The PDK used here is IHP SG13G2 with a modified .lib file: the timing, capacitance and power values were changed, while the .lef, .gds and wire RC files are unchanged. All results below are for the modified .lib, and differ from what the original PDK gives.

$ cat src/rtl/spi_slave_pkg.sv
// spi_slave_pkg: shared modes, FSM state and defaults
// for the PCLK-domain SPI slave.
package spi_slave_pkg;

  localparam logic [1:0] MODE0 = 2'b00;
  localparam logic [1:0] MODE1 = 2'b01;
  localparam logic [1:0] MODE2 = 2'b10;
  localparam logic [1:0] MODE3 = 2'b11;

  localparam int SYNC_STAGES_DEF = 2;

  typedef enum logic {
    IDLE,
    ACTIVE
  } state_t;

endpackage

$ cat src/rtl/spi_sync.sv
// spi_sync: STAGES-deep single-bit synchronizer
// with a parameterised reset value.
module spi_sync #(
  parameter int   STAGES  = 2,
  parameter logic RST_VAL = 1'b0
) (
  input  logic clk,
  input  logic rst_n,
  input  logic d,
  output logic q
);

  logic [STAGES-1:0] ff;

  // shift the pin level through the flop chain
  always_ff @(posedge clk) begin
    if (!rst_n) ff <= {STAGES{RST_VAL}};
    else        ff <= {ff[STAGES-2:0], d};
  end

  assign q = ff[STAGES-1];

endmodule

$ cat src/rtl/spi_slave_sync.sv
// spi_slave_sync: fully PCLK-synchronous SPI slave, 4 modes.
// Optional SPI_SLAVE_LSB_FIRST_EN adds the LSB_FIRST input.
module spi_slave_sync
  import spi_slave_pkg::*;
#(
  parameter int WIDTH       = 8,
  parameter int SYNC_STAGES = SYNC_STAGES_DEF
) (
  input  logic             PCLK,
  input  logic             PRESETn,
  input  logic             SCK,
  input  logic             SS,
  input  logic             MOSI,
  output logic             MISO,
  output logic             MISO_OE,
  input  logic [1:0]       MODE,
`ifdef SPI_SLAVE_LSB_FIRST_EN
  input  logic             LSB_FIRST,
`endif
  input  logic [WIDTH-1:0] TX_DATA,
  input  logic             TX_VALID,
  output logic             TX_READY,
  output logic [WIDTH-1:0] RX_DATA,
  output logic             RX_VALID,
  input  logic             RX_READY,
  output logic             BUSY,
  output logic             OVERRUN,
  output logic             UNDERRUN
);

  localparam int CW = $clog2(WIDTH);

  logic sck_s, ss_s, mosi_s, sck_d;
  state_t state_q, state_d;
  logic start, stop;
  logic cpol_q, cpha_q, lsb_q, lsb_in;
  logic hold_q, bit_q;
  logic [CW-1:0] cnt_q;
  logic [WIDTH-1:0] sh_q, tx_buf_q, rx_data_q;
  logic tx_full_q, rx_valid_q;
  logic miso_q, ovr_q, und_q;
  logic rise, fall, lead, trail;
  logic sample_e, shift_e, last, run;
  logic word_done, consume, tx_load;
  logic [WIDTH-1:0] reload, shifted, word;

  spi_sync #(.STAGES(SYNC_STAGES), .RST_VAL(1'b0))
    u_sck (.clk(PCLK), .rst_n(PRESETn),
           .d(SCK), .q(sck_s));
  spi_sync #(.STAGES(SYNC_STAGES), .RST_VAL(1'b1))
    u_ss (.clk(PCLK), .rst_n(PRESETn),
          .d(SS), .q(ss_s));
  spi_sync #(.STAGES(SYNC_STAGES), .RST_VAL(1'b0))
    u_mosi (.clk(PCLK), .rst_n(PRESETn),
            .d(MOSI), .q(mosi_s));

`ifdef SPI_SLAVE_LSB_FIRST_EN
  assign lsb_in = LSB_FIRST;
`else
  assign lsb_in = 1'b0;
`endif

  assign rise  = sck_s & ~sck_d;
  assign fall  = ~sck_s & sck_d;
  assign lead  = cpol_q ? fall : rise;
  assign trail = cpol_q ? rise : fall;

  assign sample_e = cpha_q ? trail : lead;
  assign shift_e  = cpha_q ? lead : trail;

  assign last = (cnt_q == CW'(WIDTH-1));
  assign run  = (state_q == ACTIVE) && !ss_s;

  assign word_done = run & sample_e & last;
  assign consume   = start | word_done;
  assign tx_load   = TX_VALID & ~tx_full_q;

  assign reload  = tx_full_q ? tx_buf_q : '0;
  assign shifted = lsb_q ? {bit_q, sh_q[WIDTH-1:1]}
                         : {sh_q[WIDTH-2:0], bit_q};
  assign word    = lsb_q ? {mosi_s, sh_q[WIDTH-1:1]}
                         : {sh_q[WIDTH-2:0], mosi_s};

  // delayed SCK copy for edge detection
  always_ff @(posedge PCLK) begin
    if (!PRESETn) sck_d <= 1'b0;
    else          sck_d <= sck_s;
  end

  // next state from synchronized SS
  always_comb begin
    state_d = state_q;
    start   = 1'b0;
    stop    = 1'b0;
    unique case (state_q)
      IDLE: begin
        if (!ss_s) begin
          state_d = ACTIVE;
          start   = 1'b1;
        end
      end
      ACTIVE: begin
        if (ss_s) begin
          state_d = IDLE;
          stop    = 1'b1;
        end
      end
    endcase
  end

  // state, mode latch, bit counter and shift register
  always_ff @(posedge PCLK) begin
    if (!PRESETn) begin
      state_q <= IDLE;
      cpol_q  <= 1'b0;
      cpha_q  <= 1'b0;
      lsb_q   <= 1'b0;
      hold_q  <= 1'b0;
      bit_q   <= 1'b0;
      cnt_q   <= '0;
      sh_q    <= '0;
      miso_q  <= 1'b0;
      und_q   <= 1'b0;
    end else begin
      state_q <= state_d;
      und_q   <= 1'b0;
      miso_q  <= lsb_q ? sh_q[0] : sh_q[WIDTH-1];
      if (start) begin
        cpol_q <= MODE[1];
        cpha_q <= MODE[0];
        lsb_q  <= lsb_in;
        hold_q <= MODE[0];
        cnt_q  <= '0;
        sh_q   <= reload;
        und_q  <= ~tx_full_q;
      end else if (stop) begin
        cnt_q <= '0;
      end else if (run && sample_e) begin
        bit_q <= mosi_s;
        if (last) begin
          // the pending shift edge of this word
          // must not disturb the freshly loaded word
          cnt_q  <= '0;
          sh_q   <= reload;
          hold_q <= 1'b1;
          und_q  <= ~tx_full_q;
        end else begin
          cnt_q <= cnt_q + CW'(1);
        end
      end else if (run && shift_e) begin
        if (hold_q) hold_q <= 1'b0;
        else        sh_q   <= shifted;
      end
    end
  end

  // TX holding buffer and RX output register
  always_ff @(posedge PCLK) begin
    if (!PRESETn) begin
      tx_full_q  <= 1'b0;
      tx_buf_q   <= '0;
      rx_data_q  <= '0;
      rx_valid_q <= 1'b0;
      ovr_q      <= 1'b0;
    end else begin
      ovr_q     <= 1'b0;
      tx_full_q <= (tx_full_q & ~consume) | tx_load;
      if (tx_load) tx_buf_q <= TX_DATA;
      if (word_done) begin
        if (rx_valid_q && !RX_READY) begin
          ovr_q <= 1'b1;
        end else begin
          rx_data_q  <= word;
          rx_valid_q <= 1'b1;
        end
      end else if (rx_valid_q && RX_READY) begin
        rx_valid_q <= 1'b0;
      end
    end
  end

  assign MISO     = miso_q;
  assign MISO_OE  = ~ss_s;
  assign BUSY     = ~ss_s;
  assign TX_READY = ~tx_full_q;
  assign RX_DATA  = rx_data_q;
  assign RX_VALID = rx_valid_q;
  assign OVERRUN  = ovr_q;
  assign UNDERRUN = und_q;

endmodule

$ cat config.mk
export PLATFORM = ihp-sg13g2
export DESIGN_NAME = spi_slave_sync
export DESIGN_NICKNAME = d
export VERILOG_FILES = /design/src/rtl/spi_slave_pkg.sv /design/src/rtl/spi_sync.sv /design/src/rtl/spi_slave_sync.sv
export SDC_FILE = /design/constraint.sdc
export NUM_CORES = 1
export LEC_CHECK = 0
export BUFFER_PORTS_ARGS = -buffer_cell sg13g2_buf_2
export CORE_MARGIN = 22
export CORE_UTILIZATION = 52
export DETAILED_ROUTE_END_ITERATION = 10
export LIB_FILES = /design/modified/sg13g2_stdcell_typ_1p20V_25C.lib
export PLACE_DENSITY = 0.78
export SYNTH_ARGS = -nofsm -noshare
export SYNTH_HDL_FRONTEND = slang
export SYNTH_SLANG_ARGS = --single-unit
$ cat constraint.sdc
create_clock -name PCLK -period 1.7 [get_ports PCLK]
set_input_delay 0.255 -clock PCLK [delete_from_list [all_inputs] [get_ports PCLK]]
set_output_delay 0.255 -clock PCLK [all_outputs]
set_load 0.02 [all_outputs]
$ cat ihp-sg13g2_excerpts/config.mk
# Some lines of ihp-sg13g2/config.mk
# A value set with ?= is a default, which the design's own settings replace.
export DONT_USE_CELLS += \
sg13g2_lgcp_1 \
sg13g2_sighold \
sg13g2_slgcp_1 \
sg13g2_dfrbp_2
export CORE_MARGIN ?= 17.5
export PLACE_DENSITY ?= 0.65
export MIN_ROUTING_LAYER    ?= Metal2
export MAX_ROUTING_LAYER    ?= Metal5
$ cat ihp-sg13g2_excerpts/tech.lef
# Some lines of ihp-sg13g2/lef/sg13g2_tech.lef
LAYER Metal1
  TYPE ROUTING ;
  DIRECTION HORIZONTAL ;
  PITCH 0.42 ;
  WIDTH 0.16 ;
END Metal1
LAYER Metal2
  TYPE ROUTING ;
  DIRECTION VERTICAL ;
  PITCH 0.48 ;
  WIDTH 0.20 ;
END Metal2
LAYER Metal3
  TYPE ROUTING ;
  DIRECTION HORIZONTAL ;
  PITCH 0.42 ;
  WIDTH 0.20 ;
END Metal3
LAYER Metal4
  TYPE ROUTING ;
  DIRECTION VERTICAL ;
  PITCH 0.48 ;
  WIDTH 0.20 ;
END Metal4
LAYER Metal5
  TYPE ROUTING ;
  DIRECTION HORIZONTAL ;
  PITCH 0.42 ;
  WIDTH 0.20 ;
END Metal5
# Some lines of ihp-sg13g2/lef/sg13g2_stdcell.lef
SITE CoreSite
  CLASS CORE ;
  SIZE 0.48 BY 3.78 ;
END CoreSite
$ cat ihp-sg13g2_excerpts/setRC.tcl
# Some lines of ihp-sg13g2/setRC.tcl
# kohm/um and pF/um, for estimates until the routed wires are extracted.
set_layer_rc -layer Metal2 -resistance 2.53519E-03 -capacitance 1.69121E-04
set_layer_rc -layer Metal3 -resistance 1.54329E-03 -capacitance 1.82832E-04
set_layer_rc -layer Metal4 -resistance 6.31424E-04 -capacitance 1.66454E-04
set_layer_rc -layer Metal5 -resistance 6.84051E-04 -capacitance 8.57431E-05
set_wire_rc -signal -resistance 2.07259E-03 -capacitance 1.73072E-04
set_wire_rc -clock -resistance 2.48603E-03 -capacitance 1.44812E-04
$ cat ihp-sg13g2_excerpts/modified/cells.lib
/* modified .lib (not the original values) */
/* An excerpt, not the whole library; the values are the modified ones that the flow read. Cells:
   for some kinds of gate, the type with the most total area after synthesis of the first run. It
   also covers part of the worst setup path after layout of the first run. Delay tables are given
   for some arcs of that path, cut to the rows and columns near its slews and loads. Where several
   tables fit an arc's edges, the slowest sets its delay; tables that set no delay on this path are
   left out. Further tables are examples, with their first few index points only. Everything else is
   left out. */
/* /design/modified/sg13g2_stdcell_typ_1p20V_25C.lib (modified) */
library (sg13g2_stdcell_typ_1p20V_25C) {
  delay_model : table_lookup;
  capacitive_load_unit (1,pf);
  leakage_power_unit : "1pW";
  time_unit : "1ns";
  voltage_unit : "1V";
  nom_voltage : 1.2;
  power_lut_template (POWER_7x7ds1) {
    variable_1 : input_transition_time;
    variable_2 : total_output_net_capacitance;
  }
  lu_table_template (TIMING_DELAY_7x7ds1) {
    variable_1 : input_net_transition;
    variable_2 : total_output_net_capacitance;
  }
  power_lut_template (passive_POWER_7x1ds1) {
    variable_1 : input_transition_time;
  }
  cell (sg13g2_a21oi_1) {
    area : 9.072;
    cell_leakage_power : 238.112;
    pin (Y) {
      direction : "output";
      function : "!((A1*A2)+B1)";
      internal_power () {
        related_pin : "B1";
        rise_power (POWER_7x7ds1) {
          index_1 ("0.0186, 0.0966");
          index_2 ("0.001, 0.0234");
          values ( \
            "0.00246935, 0.00296204", \
            "0.0024039, 0.00268801" \
          );
        }
      }
    }
    pin (A1) {
      direction : "input";
      capacitance : 0.00382768;
    }
    pin (A2) {
      direction : "input";
      capacitance : 0.00387285;
    }
    pin (B1) {
      direction : "input";
      capacitance : 0.00365543;
    }
  }
  cell (sg13g2_a221oi_1) {
    area : 14.5152;
    pin (Y) {
      direction : "output";
      function : "!((A1*A2)+(B1*B2)+C1)";
      timing () {
        related_pin : "A2";
        timing_sense : negative_unate;
        timing_type : combinational;
        when : "(A1 * B1 * !B2 * !C1)";
        cell_rise (TIMING_DELAY_7x7ds1) {
          index_1 ("0.0186, 0.0966");
          index_2 ("0.001, 0.0234, 0.039");
          values ( \
            "0.14709, 0.394666, 0.564831", \
            "0.184621, 0.433756, 0.604178" \
          );
        }
      }
    }
    pin (A1) {
      direction : "input";
      capacitance : 0.00376752;
    }
    pin (A2) {
      direction : "input";
      capacitance : 0.00381314;
    }
    pin (B1) {
      direction : "input";
      capacitance : 0.00371415;
    }
    pin (B2) {
      direction : "input";
      capacitance : 0.00383615;
    }
    pin (C1) {
      direction : "input";
      capacitance : 0.00362699;
    }
  }
  cell (sg13g2_and2_1) {
    area : 9.072;
    cell_leakage_power : 282.101;
    pin (X) {
      direction : "output";
      function : "(A*B)";
      timing () {
        related_pin : "A";
        timing_sense : positive_unate;
        timing_type : combinational;
        cell_rise (TIMING_DELAY_7x7ds1) {
          index_1 ("0.0186, 0.0966");
          index_2 ("0.001, 0.0234");
          values ( \
            "0.0636456, 0.129679", \
            "0.0945477, 0.161515" \
          );
        }
      }
    }
    pin (A) {
      direction : "input";
      capacitance : 0.00259341;
    }
    pin (B) {
      direction : "input";
      capacitance : 0.00258684;
    }
  }
  cell (sg13g2_buf_1) {
    area : 7.2576;
    cell_leakage_power : 184.229;
    pin (X) {
      direction : "output";
      function : "A";
    }
    pin (A) {
      direction : "input";
      capacitance : 0.00235393;
    }
  }
  cell (sg13g2_buf_4) {
    area : 14.5152;
    pin (X) {
      direction : "output";
      function : "A";
      timing () {
        related_pin : "A";
        timing_sense : positive_unate;
        timing_type : combinational;
        cell_rise (TIMING_DELAY_7x7ds1) {
          index_1 ("0.0186, 0.0966, 0.174");
          index_2 ("0.001, 0.0936");
          values ( \
            "0.0921215, 0.190414", \
            "0.146331, 0.24616", \
            "0.18469, 0.287734" \
          );
        }
      }
    }
    pin (A) {
      direction : "input";
      capacitance : 0.00385024;
    }
  }
  cell (sg13g2_dfrbpq_1) {
    area : 48.9888;
    cell_leakage_power : 867.877;
    pin (Q) {
      direction : "output";
      function : "IQ";
    }
    pin (CLK) {
      direction : "input";
      capacitance : 0.00279738;
      internal_power () {
        rise_power (passive_POWER_7x1ds1) {
          index_1 ("0.0186, 0.0966, 0.174");
          values ( \
            "0.0124829, 0.0120464, 0.0120762" \
          );
        }
      }
    }
    pin (D) {
      direction : "input";
      capacitance : 0.00143382;
    }
    pin (RESET_B) {
      direction : "input";
      capacitance : 0.00513753;
    }
    ff (IQ,IQN) {
      clear : "RESET_B'";
      clocked_on : "CLK";
      next_state : "D";
    }
  }
  cell (sg13g2_dfrbpq_2) {
    area : 50.8032;
    pin (Q) {
      direction : "output";
      function : "IQ";
      timing () {
        related_pin : "CLK";
        timing_sense : non_unate;
        timing_type : rising_edge;
        cell_rise (TIMING_DELAY_7x7ds1) {
          index_1 ("0.0186, 0.0966");
          index_2 ("0.001, 0.0468");
          values ( \
            "0.264617, 0.378007", \
            "0.323944, 0.43732" \
          );
        }
      }
    }
    pin (CLK) {
      direction : "input";
      capacitance : 0.00280685;
    }
    pin (D) {
      direction : "input";
      capacitance : 0.00143751;
    }
    pin (RESET_B) {
      direction : "input";
      capacitance : 0.00518203;
    }
    ff (IQ,IQN) {
      clear : "RESET_B'";
      clocked_on : "CLK";
      next_state : "D";
    }
  }
  cell (sg13g2_inv_1) {
    area : 5.4432;
    cell_leakage_power : 132.937;
    pin (Y) {
      direction : "output";
      function : "!(A)";
      timing () {
        related_pin : "A";
        timing_sense : negative_unate;
        timing_type : combinational;
        cell_rise (TIMING_DELAY_7x7ds1) {
          index_1 ("0.0186, 0.0966");
          index_2 ("0.001, 0.0234");
          values ( \
            "0.0248833, 0.102725", \
            "0.0481984, 0.154129" \
          );
        }
      }
    }
    pin (A) {
      direction : "input";
      capacitance : 0.00309685;
    }
  }
  cell (sg13g2_mux2_1) {
    area : 18.144;
    cell_leakage_power : 408.923;
    pin (X) {
      direction : "output";
      function : "(!S*A0)+(S*A1)";
      timing () {
        related_pin : "S";
        timing_sense : negative_unate;
        timing_type : combinational;
        when : "(A0 * !A1)";
        cell_fall (TIMING_DELAY_7x7ds1) {
          index_1 ("0.0186, 0.0966, 0.174");
          index_2 ("0.001, 0.0234");
          values ( \
            "0.120588, 0.178075", \
            "0.149633, 0.207057", \
            "0.168141, 0.225463" \
          );
        }
      }
    }
    pin (A0) {
      direction : "input";
      capacitance : 0.00272494;
    }
    pin (A1) {
      direction : "input";
      capacitance : 0.00282692;
    }
    pin (S) {
      direction : "input";
      capacitance : 0.0049493;
    }
  }
  cell (sg13g2_nand2_1) {
    area : 7.2576;
    cell_leakage_power : 164.929;
    pin (Y) {
      direction : "output";
      function : "!(A*B)";
      timing () {
        related_pin : "A";
        timing_sense : negative_unate;
        timing_type : combinational;
        cell_rise (TIMING_DELAY_7x7ds1) {
          index_1 ("0.0186, 0.0966, 0.174");
          index_2 ("0.001, 0.0234");
          values ( \
            "0.0297606, 0.113787", \
            "0.0572543, 0.169662", \
            "0.0709749, 0.213933" \
          );
        }
      }
      internal_power () {
        related_pin : "B";
        rise_power (POWER_7x7ds1) {
          index_1 ("0.0186, 0.0966");
          index_2 ("0.001, 0.0234, 0.039");
          values ( \
            "0.00195651, 0.00210449, 0.00207974", \
            "0.0018035, 0.00196796, 0.00197317" \
          );
        }
      }
    }
    pin (A) {
      direction : "input";
      capacitance : 0.00285707;
    }
    pin (B) {
      direction : "input";
      capacitance : 0.00294834;
    }
  }
  cell (sg13g2_nor2_1) {
    area : 7.2576;
    cell_leakage_power : 127.702;
    pin (Y) {
      direction : "output";
      function : "!(A+B)";
      timing () {
        related_pin : "A";
        timing_sense : negative_unate;
        timing_type : combinational;
        cell_rise (TIMING_DELAY_7x7ds1) {
          index_1 ("0.0186, 0.0966, 0.174");
          index_2 ("0.001, 0.0234, 0.039");
          values ( \
            "0.0377531, 0.155625, 0.236426", \
            "0.0590495, 0.183636, 0.264709", \
            "0.0706212, 0.208076, 0.290183" \
          );
        }
      }
    }
    pin (A) {
      direction : "input";
      capacitance : 0.0040441;
    }
    pin (B) {
      direction : "input";
      capacitance : 0.00388235;
    }
  }
  cell (sg13g2_o21ai_1) {
    area : 9.072;
    cell_leakage_power : 249.481;
    pin (Y) {
      direction : "output";
      function : "!((A1+A2)*B1)";
      timing () {
        related_pin : "A1";
        timing_sense : negative_unate;
        timing_type : combinational;
        cell_rise (TIMING_DELAY_7x7ds1) {
          index_1 ("0.0186, 0.0966");
          index_2 ("0.001, 0.0234, 0.039");
          values ( \
            "0.0695152, 0.232572, 0.344223", \
            "0.0991622, 0.266273, 0.378219" \
          );
        }
      }
    }
    pin (A1) {
      direction : "input";
      capacitance : 0.00431558;
    }
    pin (A2) {
      direction : "input";
      capacitance : 0.00427597;
    }
    pin (B1) {
      direction : "input";
      capacitance : 0.00410833;
    }
  }
  cell (sg13g2_or3_1) {
    area : 12.7008;
    cell_leakage_power : 131.677;
    pin (X) {
      direction : "output";
      function : "(A+B+C)";
      timing () {
        related_pin : "C";
        timing_sense : positive_unate;
        timing_type : combinational;
        cell_fall (TIMING_DELAY_7x7ds1) {
          index_1 ("0.0186, 0.0966, 0.174");
          index_2 ("0.001, 0.0234, 0.039");
          values ( \
            "0.109261, 0.181739, 0.218995", \
            "0.137066, 0.210176, 0.247138", \
            "0.159434, 0.233812, 0.271231" \
          );
        }
      }
    }
    pin (A) {
      direction : "input";
      capacitance : 0.0033725;
    }
    pin (B) {
      direction : "input";
      capacitance : 0.00328592;
    }
    pin (C) {
      direction : "input";
      capacitance : 0.003124;
    }
  }
  cell (sg13g2_tiehi) {
    area : 7.2576;
    cell_leakage_power : 84.7765;
    pin (L_HI) {
      direction : "output";
      function : "1";
    }
  }
  cell (sg13g2_xor2_1) {
    area : 14.5152;
    cell_leakage_power : 251.351;
    pin (X) {
      direction : "output";
      function : "(A^B)";
      timing () {
        related_pin : "A";
        timing_sense : positive_unate;
        timing_type : combinational;
        when : "!B";
        cell_rise (TIMING_DELAY_7x7ds1) {
          index_1 ("0.0186, 0.0966, 0.174");
          index_2 ("0.001, 0.0234");
          values ( \
            "0.068962, 0.197414", \
            "0.104354, 0.232156", \
            "0.128268, 0.255463" \
          );
        }
      }
    }
    pin (A) {
      direction : "input";
      capacitance : 0.00637725;
    }
    pin (B) {
      direction : "input";
      capacitance : 0.00570053;
    }
  }
}
Results with the modified .lib:
# Word-level counts from Yosys, hierarchy flattened
# Index checks and enable logic that the tools add are counted.
# word_totals
ff_bits	44
in_bits	17
out_inout_bits	15
elab_cells	86
# op_classes
add_sub_neg	1
eq_ne	5
muxes	29
n_bitwise	17
reduce_logical	16
# op_table
operator	n
$mux 8	7
$mux 1	21
$not 1->1	9
$and 1x1->1	6
$reduce_and 2->1	3
$reduce_and 3->1	2
$logic_and 1x1->1	5
$ne 2x2->1 const B	2
$reduce_and 4->1	1
$add 3x1->3 const B	1
$eq 3x3->1 const B	1
$mux 3	1
$ne 3x2->1 const B	1
$ne 3x3->1 const B	1
$reduce_bool 3->1	1
$reduce_or 3->1	1
$logic_not 1->1	2
$or 1x1->1	2
$reduce_bool 2->1	1

# Depth between registers and ports, before layout
# Gate-level depths: netlist of the first run.
# depth
ltp_word	10
ltp_mapped	7
ltp_nobuf	5

# Hierarchy
# A second synthesis of the first run with hierarchy kept.
# unflattened
cells_unflattened	248
hier_area_um2	4167.6
# modules_own_cells
module	n_inst	cells_per_inst	area_per_inst_um2	seq_area_each_um2
spi_slave_sync	1	233	3797.5	1861.6
spi_sync	3	5	123.4	98.0

# Least setup slack after synthesis of the first run
# No wires, ideal clock.
# synth_path
kind	flip-flop to flip-flop
startpoint	register cpha_q
endpoint	register sh_q[0]
setup_ns	0.191
t_arrival_ns	1.463
required_time_ns	1.509
slack_ns	0.046
stages_incl_launch_ff	7
n_path_buf	1
period_less_slack_ns	1.654
cell_sequence	dfrbpq_1 > xnor2_1 > mux2_1 > a21o_1 > a221oi_1 > buf_2 > mux2_1
# synth_via
elab_chain_cells	5
word_cells_on_any_way	11
cone_classes	eq/ne: 2; mux: 5; reduce/logical: 4
# synth_lines
item	line	text
start: declaration	spi_slave_sync.sv:36	logic cpol_q, cpha_q, lsb_q, lsb_in;
start signal: assignment	spi_slave_sync.sv:130	cpha_q <= MODE[0];
$mux 1	spi_slave_sync.sv:68	assign sample_e = cpha_q ? trail : lead;
$logic_and 1x1->1	spi_slave_sync.sv:138	end else if (run && sample_e) begin
$mux 8	spi_slave_sync.sv:138	
$mux 8	spi_slave_sync.sv:136	end else if (stop) begin
$mux 8	spi_slave_sync.sv:128	if (start) begin
end signal: assignment	spi_slave_sync.sv:134	sh_q <= reload;
end signal: assignment	spi_slave_sync.sv:144	sh_q <= reload;
end signal: assignment	spi_slave_sync.sv:152	else sh_q <= shifted;
end: declaration	spi_slave_sync.sv:39	logic [WIDTH-1:0] sh_q, tx_buf_q, rx_data_q;
# Parallel ways exist; a longest one is shown, timed or not. The select of a mux whose other input is x is not followed.
# A chain may end at the register's enable or synchronous reset.

# Worst setup path after layout of the first run
# layout_path
startpoint	register cpol_q
endpoint	register sh_q[0]
# layout_via
elab_chain_cells	6
word_cells_on_any_way	13
cone_classes	eq/ne: 2; mux: 7; reduce/logical: 4
# layout_lines
item	line	text
start: declaration	spi_slave_sync.sv:36	
start signal: assignment	spi_slave_sync.sv:129	cpol_q <= MODE[1];
$mux 1 (on tied branches)	spi_slave_sync.sv:65, spi_slave_sync.sv:66	
$mux 1	spi_slave_sync.sv:68	
$logic_and 1x1->1	spi_slave_sync.sv:138	
$mux 8	spi_slave_sync.sv:138	
$mux 8	spi_slave_sync.sv:136	
$mux 8	spi_slave_sync.sv:128	
# Parallel ways exist; a longest one is shown, timed or not. The select of a mux whose other input is x is not followed.

# Use of the excerpt's cells after synthesis of the first run
# synth_cells_by_type
lib_cell	n	area_um2
dfrbpq_1	44	2155.5
a21oi_1	30	272.2
nand2_1	36	261.3
mux2_1	11	199.6
a221oi_1	9	130.6
nor2_1	18	130.6
o21ai_1	14	127.0
and2_1	13	117.9
buf_1	11	79.8
xor2_1	3	43.5
inv_1	7	38.1
buf_4	1	14.5
or3_1	1	12.7
tiehi	1	7.3
other types (13)	50	528.0
all cells	249	4118.7

# Worst setup path after layout of the first run, arc by arc
# With extracted wires. A load is pins plus wire; the timer also models wire resistance, so a delay can differ from the table's value at that load.
# layout_path_start
kind	flip-flop to flip-flop
launch_clk_at_ns	0.3153
# layout_arcs
lib_cell	arc	edges	wire_delay_in_ns	in_slew_ns	fanout	load_pF	arc_delay_ns	out_arrival_ns
dfrbpq_2	CLK->Q	rise->rise	0.0000	0.0567	3	0.0175	0.3344	0.6498
xor2_1	A->X	rise->rise	0.0001	0.0761	2	0.0116	0.1553	0.8052
mux2_2	S->X	rise->fall	0.0001	0.1162	3	0.0161	0.1954	1.0008
or3_1	C->X	fall->fall	0.0002	0.0479	2	0.0129	0.1581	1.1590
a221oi_1	A2->Y	fall->rise	0.0002	0.0625	1	0.0050	0.2127	1.3719
buf_4	A->X	rise->rise	0.0000	0.1650	8	0.0535	0.2377	1.6097
mux2_1	S->X	rise->fall	0.0015	0.0935	1	0.0040	0.1562	1.7674
# layout_path_end
t_arrival_ns	1.7675
required_time_ns	1.8487
slack_ns	0.0812

Results with the modified .lib:
==> run metrics, run 1 <==
status=finished, final reports clean; internal power=roughly 0.0018 W; Metal2 WL=3762 µm; share of layout cells above drive strength 1=between 10% and 20%; crit path max-delay cell type=dfrbpq_2; largest area contributor in the synthesized netlist=dfrbpq_1; Final setup viols=0; critical path arrival=1.77 ns; fin. max-slew vios=0; HPWL after detailed placement=5583 µm; Cells after Synth=~250; I/O Buffers=31; Root Driver=buf_4; nets=370; DIE HEIGHT=133.0 µm; initial antenna violation count=0; Comb power frac=~5.4%; Overall Power=roughly 0.0021 W; vias per cell=approximately 5.3; NetSw=between 0.0003 and 0.0004 W; critical path capture point type=register; H-Tree Depth=3; hold buffers post-CTS=0; Worst-Margin Slew=between 0.2 and 0.3 ns; CTS clk-pin slew, worst paths=0.06 ns; worst-case vdd ir drop=slightly below 3000 µV; Final ANT Viol Nets=0; Cell Area, Synth=0.004119 mm²; full die area=roughly 0.018 mm²; total iterations of the first detailed-routing run=4; post-synthesis sequential area ratio=52.34%; CTS tree=built; WL final=~7000 µm; min-delay worst type=in2reg; later-pin clock latency in the skew report=0.32 ns; max incr delay on CP=between 0.3 and 0.4 ns; Slew headroom=between 80% and 90%; worst path cell trace=xor2_1 > mux2_2 > or3_1 > a221oi_1 > buf_4 > mux2_1; io pins=32; Core Area=between 0.007 and 0.008 mm²; Overflow after GRT=0; cell with the most instances after synthesis=dfrbpq_1; Final Hold Vio Count=0; first-pass GRT wire length=11110 µm; GP Congestion=~0.5; Antenna Cells=0; share of power burned in the clock network=about a fifth; Initial Util=approximately 53%; max-fanout violation count=0; Area contributors post-synth=dfrbpq_1 (52%), a21oi_1 (6.6%), nand2_1 (6.3%), mux2_1 (4.8%), a221oi_1 (3.2%); max cap viols=0; main flop type after synthesis=dfrbpq_1; Seq pwr share=between 70 and 80%; WL Metal3=approximately 3000 µm; die extent in x=between 100 and 150 µm; pwr dens=around 420 mW/mm²; Tot GR Track Use=under 10%; DRC=0; # Taps=0; Worst Setup Slack post-DPL=-0.0004170 ns; CTS max path bufs=2; WL Metal4=approximately 280 µm; Final Skew=roughly 0.0055 ns; static leakage=around 290 nW; startpoint types=register; Worst Setup Path Type=reg2reg; via count=approximately 1900; Cell variety after synth=27; fin crit share=around 95%; Routed WL per cell=between 15 and 20 µm; vias in the first global route=1900; most frequent cells after synthesis=dfrbpq_1 (44), nand2_1 (36), a21oi_1 (30), nor2_1 (18), o21ai_1 (14); DRT iter0 DRCs=around 140; Seq cells post-synth=between 40 and 50; CP max FO=8; total CTS buffers=9; Post-Synthesis Mean Instance Area=about 17 µm²; row count=23; fin crit period=about 1.6 ns; Max Clk Rate=between 600 and 700 MHz; Yosys top cell area share=a little over half; Layout area overhead=22.38%; Critical Path RT=~1.9 ns; largest net degree at the start of global routing=9; Clock Sinks=44; Final WS setup=0.08121 ns; yosys warns=1; # fillers=about 410; switch share=14.45%
==> final timing paths <==
| check | start | end | slack [ns] | depth (start not counted) |
|---|---|---|---|---|
| hold / removal | MOSI | u_mosi.ff[0]$_SDFF_PN0_ | 0.12 | 2 |
| hold reg to reg | u_mosi.ff[0]$_SDFF_PN0_ | u_mosi.ff[1]$_SDFF_PN0_ | 0.39 | 1 |
| setup / recovery | cpol_q$_SDFFE_PN0P_ | sh_q[0]$_SDFFE_PN0P_ | 0.08 | 6 |
| setup reg to reg | cpol_q$_SDFFE_PN0P_ | sh_q[0]$_SDFFE_PN0P_ | 0.08 | 6 |
==> final cells by class <==
cell class | count | area, µm² | share of cell area, %
Inverter | 7 | 38.10 | 0.7559
Timing Repair Buffer | 66 | 582.4 | 11.56
Multi-Input combinational cell | 181 | 1789 | 35.49
Sequential cell | 44 | 2159 | 42.84
Clock buffer | 9 | 130.6 | 2.592
Tie cell | 44 | 319.3 | 6.335
Clock inverter | 4 | 21.77 | 0.4320
==> cell usage in the layout, fill, tap and decap left out, types with 2 or more instances in the layout <==
cell type,instances
xnor2_1,2
tiehi,44
buf_8,2
nor2_1,18
dfrbpq_1,42
a21oi_1,30
nand2b_1,12
xor2_1,3
buf_4,10
nor3_1,11
a221oi_1,9
and2_1,13
nand2_1,36
buf_2,35
buf_1,28
mux2_1,10
nor2b_2,2
nand3_1,2
nor2b_1,3
inv_1,11
dfrbpq_2,2
o21ai_1,14
and3_1,9
==> through the flow <==
stage / instance area [µm²] / utilization, % / cells / TNS, ns / hold WS (ns)
5_1_grt: 5040 / 65.29 / 355 / -0.002584 / 0.07830
3_3_place_gp: 4857 / 62.91 / 340 / 0 / 0.3629
4_1_cts: 5019 / 65.01 / 353 / 0 / 0.1017
6_report: 5040 / 65.29 / 355 / 0 / 0.1184
3_5_place_dp: 4857 / 62.91 / 340 / -0.0004170 / 0.3694
2_1_floorplan: 4431 / - / 292 / 0 / 0.3596
==> kinds of logic (layout without fill, tap and decap cells) <==
group,after synthesis,after routing,share of synthesized area [%]
AOI/OAI and AO/OA,55,55,13.44
xor gates and xnor gates,5,5,1.762
buffers and inverters,23,86,4.097
DFF,44,44,52.34
muxes,11,11,4.846
other,1,44,0.1762
and+or+nand+nor,110,110,23.35
==> critical path: cells and delay by family (launching register included) <==
kind                      cells  cell delay (ns)
AOI/OAI and AO/OA             1             0.21
xor gates and xnor gates      1             0.16
buffers and inverters         1             0.24
DFF                           1             0.33
muxes                         2             0.36
and+or+nand+nor               1             0.16
==> registers in the layout, summed over array words and instances (netlist names), 2 cells and up <==
register / flops
RX_DATA: 8
sh_q: 8
tx_buf_q: 8
cnt_q: 3
u_mosi.ff: 2
u_sck.ff: 2
u_ss.ff: 2
==> timing repair <==
action                     4_1_cts  5_1_grt
setup endpoints to repair        8       10
setup buffers                    0        2
pin swaps                        0        3
resized for setup                3        4
==> per-layer routing <==
layer	share of wire (%)	up-vias	global-route usage [%]
Metal1	-	1052	-
Metal5	0	-	0
Metal4	4.0	0	0.1327
Metal2	54	781	15.26
Metal3	42	56	8.198
==> power groups by stage <==
stage	Clock (W)	Sequential, W	Combinational [W]
5_1_grt	0.000448	0.00161	0.000128
3_3_place_gp	0	0.00163	0.000109
2_1_floorplan	0	0.00163	0.0000762
3_5_place_dp	0	0.00163	0.000112
6_report	0.000396	0.00161	0.000115
4_1_cts	0.000412	0.00161	0.000112
Note: power is estimated with default switching activity, not from simulation.
==> run 2: changes to the inputs <==
Settings changed: ABC_AREA from default to 1, CORE_UTILIZATION 52 to 51, PLACE_DENSITY 0.78 to 0.77.
Results with the modified .lib:
==> run metrics, run 2 <==
status=finished, final reports clean; crit-path most repeated cell=nor3_1; Worst Setup Path Type=reg2reg; Overflow after GRT=0 (unchanged); WL final=5937 µm (-15%); Critical Path RT=1.82 ns (-0.03 ns); fin crit period=1.634 ns (+0.01554 ns); HPWL after detailed placement=4654 µm (-17%); worst path cell trace=buf_1 > nor3_2 > nor3_1 > nor3_2 > buf_1 > nor3_1 > nor2_1 > nor2b_2 > nor3_1; DRC=0 (unchanged); max cap viols=0 (unchanged); via count=1660 (-12%); cell with the most instances after synthesis=nor2_1; CTS max path bufs=2 (unchanged); Yosys top cell area share=56.76% (+4.4 points); Root Driver=buf_4; # Taps=0 (unchanged); Reg area=0.002161 mm² (about the same); pwr dens=456.4 mW/mm² (+8.6%); Routed WL per cell=17.21 µm (-13%); Initial Util=53.15% (-0.20 points); startpoint types=register; fin. max-slew vios=0 (unchanged); largest net degree at the start of global routing=9 (unchanged); largest area contributor in the synthesized netlist=dfrbpq_1; Clock Sinks=44 (unchanged); full die area=0.01698 mm² (-4.0%); post-synthesis sequential area ratio=56.76% (+4.4 points); row count=22 (-4.3%); Antenna Cells=0 (unchanged); hold_ws=0.1178 ns (-0.0005750 ns); Worst-Margin Slew=0.2839 ns (-0.01041 ns); Layout area overhead=24.22%; Final setup viols=0 (unchanged); placed instance count=326 (-4.1%); Final Hold Vio Count=0 (unchanged); most frequent cells after synthesis=nor2_1 (68), nor3_1 (54), dfrbpq_1 (44), inv_1 (20), nand2_1 (14); Final ANT Viol Nets=0 (unchanged); total iterations of the first detailed-routing run=4 (unchanged); share of layout cells above drive strength 1=20.58% (+5.7 points); CTS tree=built; main flop type after synthesis=dfrbpq_1; later-pin clock latency in the skew report=0.31 ns (about the same); Tot GR Track Use=4.969% (-0.70 points); DIE HEIGHT=130.3 µm (-2.0%); simple-gate share of the synthesized area=35.55% (+12 points); Seq pwr share=76.0% (about the same); # fillers=379 (-8.0%); Final Skew=0.005321 ns (-0.0001648 ns); Area contributors post-synth=dfrbpq_1 (57%), nor2_1 (13%), nor3_1 (13%), inv_1 (2.9%), nand2_1 (2.7%); fin crit share=96.14% (+0.91 points); Cell Area, Synth=0.003798 mm² (-7.8%); hold buffers post-CTS=0 (unchanged); nets=360 (-2.7%); Post-Synthesis Mean Instance Area=15.44 µm² (-6.7%); largest family of logic cells by synthesized area=simple AND/OR/NAND/NOR gates; internal power=0.001838 W (+1.4%); max-fanout violation count=0 (unchanged); share of power burned in the clock network=18.2% (-0.5 points); area of the multi-input gates=0.001459 mm² (-18%); vias in the first global route=1683 (-11%); yosys warns=1 (unchanged); die extent in x=130.3 µm (-2.0%); CTS clk-pin slew, worst paths=0.06 ns (about the same); commonest cells after routing, fill and taps aside=nor2_1 (66), nor3_1 (50), tiehi (44), dfrbpq_1 (41), buf_2 (32); Core Area=0.007145 mm² (-7.4%); first-pass GRT wire length=9482 µm (-15%); Seq cells post-synth=44 (unchanged); Worst Setup Slack post-DPL=0.07113 ns (+0.07155 ns); critical path capture point type=register; post-synthesis compound-gate area fraction=1.911% (-12 points); Post-Route Setup TNS=0 ns (unchanged); total CTS buffers=9 (unchanged); initial antenna violation count=0 (unchanged); crit path max-delay cell type=dfrbpq_2; min-delay worst type=in2reg; GP Congestion=0.4974 (-0.58%); worst-case vdd ir drop=4139 µV (+43%); post-placement cell area=0.004456 mm² (-8.3%); Cell variety after synth=18 (-33%); Slew headroom=88.68% (+0.42 points); H-Tree Depth=3 (unchanged); NetSw=0.0003146 W (+2.8%); XOR/XNOR Fraction of Synth Area=0% (-1.8 points); Cells after Synth=246 (-1.2%); Cell Count, Final, Fillers Out=345 (-2.8%); DRT iter0 DRCs=63 (-54%); most common cell after layout, fill and taps aside=nor2_1; multiplexer share of the synthesized area=0% (-4.8 points); static leakage=260.8 nW (-10%); vias per cell=4.812 (-9.6%); critical path arrival=1.76 ns (about the same); cell area after layout=0.004717 mm² (-6.4%); Final WS setup=0.06566 ns (-0.01554 ns); io pins=32 (unchanged); I/O Buffers=31 (unchanged); Max Clk Rate=611.9 MHz (-0.95%); CP max FO=8 (unchanged); Comb power frac=5.8% (+0.4 points); switch share=14.61% (+0.17 points); max incr delay on CP=0.33 ns (about the same)
-- run 2: layout make-up --
type | instances | area share, %
Sequential cell | 44 | 45.81
Multi-Input combinational cell | 168 | 30.92
Timing Repair Buffer | 51 | 9.923
Tie cell | 44 | 6.769
Inverter | 25 | 3.346
Clock buffer | 9 | 2.769
Clock inverter | 4 | 0.4615
-- run 2: power groups by stage --
| stage | logic (W) | clock network [W] | registers [W] |
|---|---|---|---|
| global placement | 0.000118 | 0 | 0.00166 |
| global route | 0.000141 | 0.000446 | 0.00164 |
| finish | 0.000126 | 0.000391 | 0.00164 |
| detailed placement | 0.000121 | 0 | 0.00166 |
| CTS | 0.000121 | 0.000412 | 0.00163 |
| floorplan | 0.0000869 | 0 | 0.00166 |
-- run 2: what timing repair did --
action / in CTS / in global routing
setup buffers: 0 / 6
endpoints found under the setup margin: 0 / 16
gates resized for setup: 0 / 14
-- run 2: final timing paths --
path,start,endpoint,slack (ns),cells past startpoint
worst min-delay path,MOSI,u_mosi.ff[0]$_SDFF_PN0_,0.12,2
worst min register to register,u_sck.ff[0]$_SDFF_PN0_,u_sck.ff[1]$_SDFF_PN0_,0.38,1
worst max-delay path,u_sck.ff[1]$_SDFF_PN0_,sh_q[4]$_SDFFE_PN0P_,0.07,9
worst max register to register,u_sck.ff[1]$_SDFF_PN0_,sh_q[4]$_SDFFE_PN0P_,0.07,9
-- run 2: cells by family (layout without fill, tap and decap cells) --
| kind of cell | Yosys count | count (layout) |
|---|---|---|
| flops | 44 | 44 |
| other cells | 1 | 44 |
| buf+inv | 33 | 89 |
| simple gates | 160 | 160 |
| compound gates | 8 | 8 |
-- run 2: worst max-delay path: cells and delay by family (launching register included) --
kind                   cells  cell delay [ns]
DFF                        1             0.33
and+or+nand+nor            7             0.71
buffers and inverters      2             0.41
-- run 2: routing by layer --
| layer | up-vias | global-route usage (%) | wire length, µm |
|---|---|---|---|
| Metal2 | 663 | 12.57 | 3263 |
| Metal1 | 974 | - | - |
| Metal5 | - | 0 | 0 |
| Metal3 | 23 | 7.872 | 2540 |
| Metal4 | 0 | 0 | 133 |
-- run 2: metrics by stage --
stage	utilization, %	power [W]
floorplan	-	0.001743
CTS	64.50	0.002166
finish	66.02	0.002153
global route	66.02	0.002222
detailed placement	62.37	0.001781
global placement	62.37	0.001777
==> run 3: changes to the inputs <==
Settings changed: PLACE_DENSITY 0.77 to 0.83.
Results with the modified .lib:
==> run metrics, run 3 (synthesis results as in run 2) <==
startpoint types=register; Slew headroom=88.95% (+0.27 points); Final Hold Vio Count=0 (unchanged); max cap viols=0 (unchanged); crit-path most repeated cell=nor2_1; CTS clk-pin slew, worst paths=0.06 ns (about the same); total CTS buffers=9 (unchanged); Overall Power=0.002157 W (+0.20%); Reg area=0.002161 mm² (unchanged); io pins=32 (unchanged); later-pin clock latency in the skew report=0.31 ns (about the same); DIE HEIGHT=130.3 µm (unchanged); commonest cells after routing, fill and taps aside=nor2_1 (67), nor3_1 (51), tiehi (44), dfrbpq_1 (41), buf_2 (34); GP Congestion=0.4973 (about the same); Critical Path RT=1.80 ns (-0.02 ns); Routed WL per cell=17.91 µm (+4.1%); fin crit period=1.603 ns (-0.03123 ns); initial antenna violation count=0 (unchanged); die extent in x=130.3 µm (unchanged); DRT iter0 DRCs=81 (+29%); Final Skew=0.004245 ns (-0.001076 ns); nets=358 (-0.56%); area of the multi-input gates=0.001448 mm² (-0.75%); CTS max path bufs=2 (unchanged); total iterations of the first detailed-routing run=4 (unchanged); static leakage=268.8 nW (+3.1%); WL Metal4=185 µm (+39%); I/O Buffers=31 (unchanged); H-Tree Depth=3 (unchanged); CP max FO=8 (unchanged); vias in the first global route=1730 (+2.8%); crit path max-delay cell type=dfrbpq_2; post-placement cell area=0.004456 mm² (unchanged); cell area after layout=0.004687 mm² (-0.65%); critical path capture point type=register; critical path arrival=1.70 ns (-0.06 ns); Final ANT Viol Nets=0 (unchanged); max-fanout violation count=0 (unchanged); via count=1710 (+3.0%); vias per cell=4.985 (+3.6%); DRC=0 (unchanged); # Taps=0 (unchanged); HPWL after detailed placement=4736 µm (+1.8%); largest net degree at the start of global routing=9 (unchanged); max incr delay on CP=0.35 ns (+0.02 ns); Worst-Margin Slew=0.2771 ns (-0.006823 ns); worst path cell trace=inv_2 > nor3_2 > nor2_1 > nor2b_1 > nor2_1 > nor3_2 > nor2_2 > nor2_2 > buf_8 > nor2_1 > nor3_1; Post-Route Setup TNS=0 ns (unchanged); most common cell after layout, fill and taps aside=nor2_1; Antenna Cells=0 (unchanged); Clock Sinks=44 (unchanged); worst-case vdd ir drop=3512 µV (-15%); share of layout cells above drive strength 1=20.41% (-0.17 points); fin crit share=94.30% (-1.8 points); Core Area=0.007145 mm² (unchanged); Overflow after GRT=0 (unchanged); Metal2 WL=3303 µm (+1.2%); WL Metal3=2656 µm (+4.6%); min-delay worst type=in2reg; pwr dens=460.3 mW/mm² (+0.86%); first-pass GRT wire length=10000 µm (+5.5%); Final setup viols=0 (unchanged); Root Driver=buf_4; Max Clk Rate=623.8 MHz (+1.9%); # fillers=371 (-2.1%); fin. max-slew vios=0 (unchanged); utilization after layout=65.59% (-0.43 points); Final WS setup=0.09689 ns (+0.03123 ns); Worst Setup Slack post-DPL=0.04904 ns (-0.02209 ns); hold buffers post-CTS=0 (unchanged); Layout area overhead=23.41%; Initial Util=53.15% (unchanged); Tot GR Track Use=5.221% (+0.25 points); status=finished, final reports clean; CTS tree=built; WL final=6144 µm (+3.5%); full die area=0.01698 mm² (unchanged); row count=22 (unchanged); Worst Setup Path Type=reg2reg
## run 3: cell types whose count changed in the layout (fill, tap and decap cells not counted), sizes merged
| cell | delta |
|---|---|
| buf | -2 |
## run 3: final timing paths
check	from	slack, ns	cells past startpoint	endpoint
setup / recovery	cpol_q$_SDFFE_PN0P_	0.1	11	sh_q[6]$_SDFFE_PN0P_
hold / removal	MOSI	0.13	2	u_mosi.ff[0]$_SDFF_PN0_
setup reg to reg	cpol_q$_SDFFE_PN0P_	0.1	11	sh_q[6]$_SDFFE_PN0P_
hold reg to reg	u_sck.ff[0]$_SDFF_PN0_	0.39	1	u_sck.ff[1]$_SDFF_PN0_
## run 3: worst max-delay path, delay by kind of cell, from the launching register on
family / cells / cell delay [ns]
buffers and inverters: 2 / 0.25
flip-flops: 1 / 0.35
AND/OR/NAND/NOR: 9 / 0.82
## run 3: final cells by class
type	instances	area share, %
Clock inverter	4	0.4646
Timing Repair Buffer	49	9.756
Multi-Input combinational cell	168	30.89
Tie cell	44	6.814
Inverter	25	3.175
Clock buffer	9	2.787
Sequential cell	44	46.11
## run 3: routing by layer
| metal | vias to the layer above | global-route usage, % | part of all wire [%] |
|---|---|---|---|
| Metal5 | - | 0 | 0 |
| Metal4 | 0 | 0 | 3.0 |
| Metal2 | 712 | 13.28 | 54 |
| Metal1 | 966 | - | - |
| Metal3 | 32 | 8.221 | 43 |
## run 3: per-stage QoR
step	hold WS (ns)	cells
3_5_place_dp	0.3622	326
3_3_place_gp	0.3592	326
2_1_floorplan	0.3561	289
6_report	0.1285	343
4_1_cts	0.1084	339
5_1_grt	0.08384	343
## run 3: where the power goes
part	total (W)	switching, W	internal (W)
registers	0.00164	0.0000155	0.00162
clock network	0.000393	0.000221	0.000172
logic	0.000129	0.0000824	0.0000462
## run 3: repair_timing
item	in CTS	in global routing
setup endpoints to repair	0	16
gates resized for setup	0	11
setup buffers	0	4
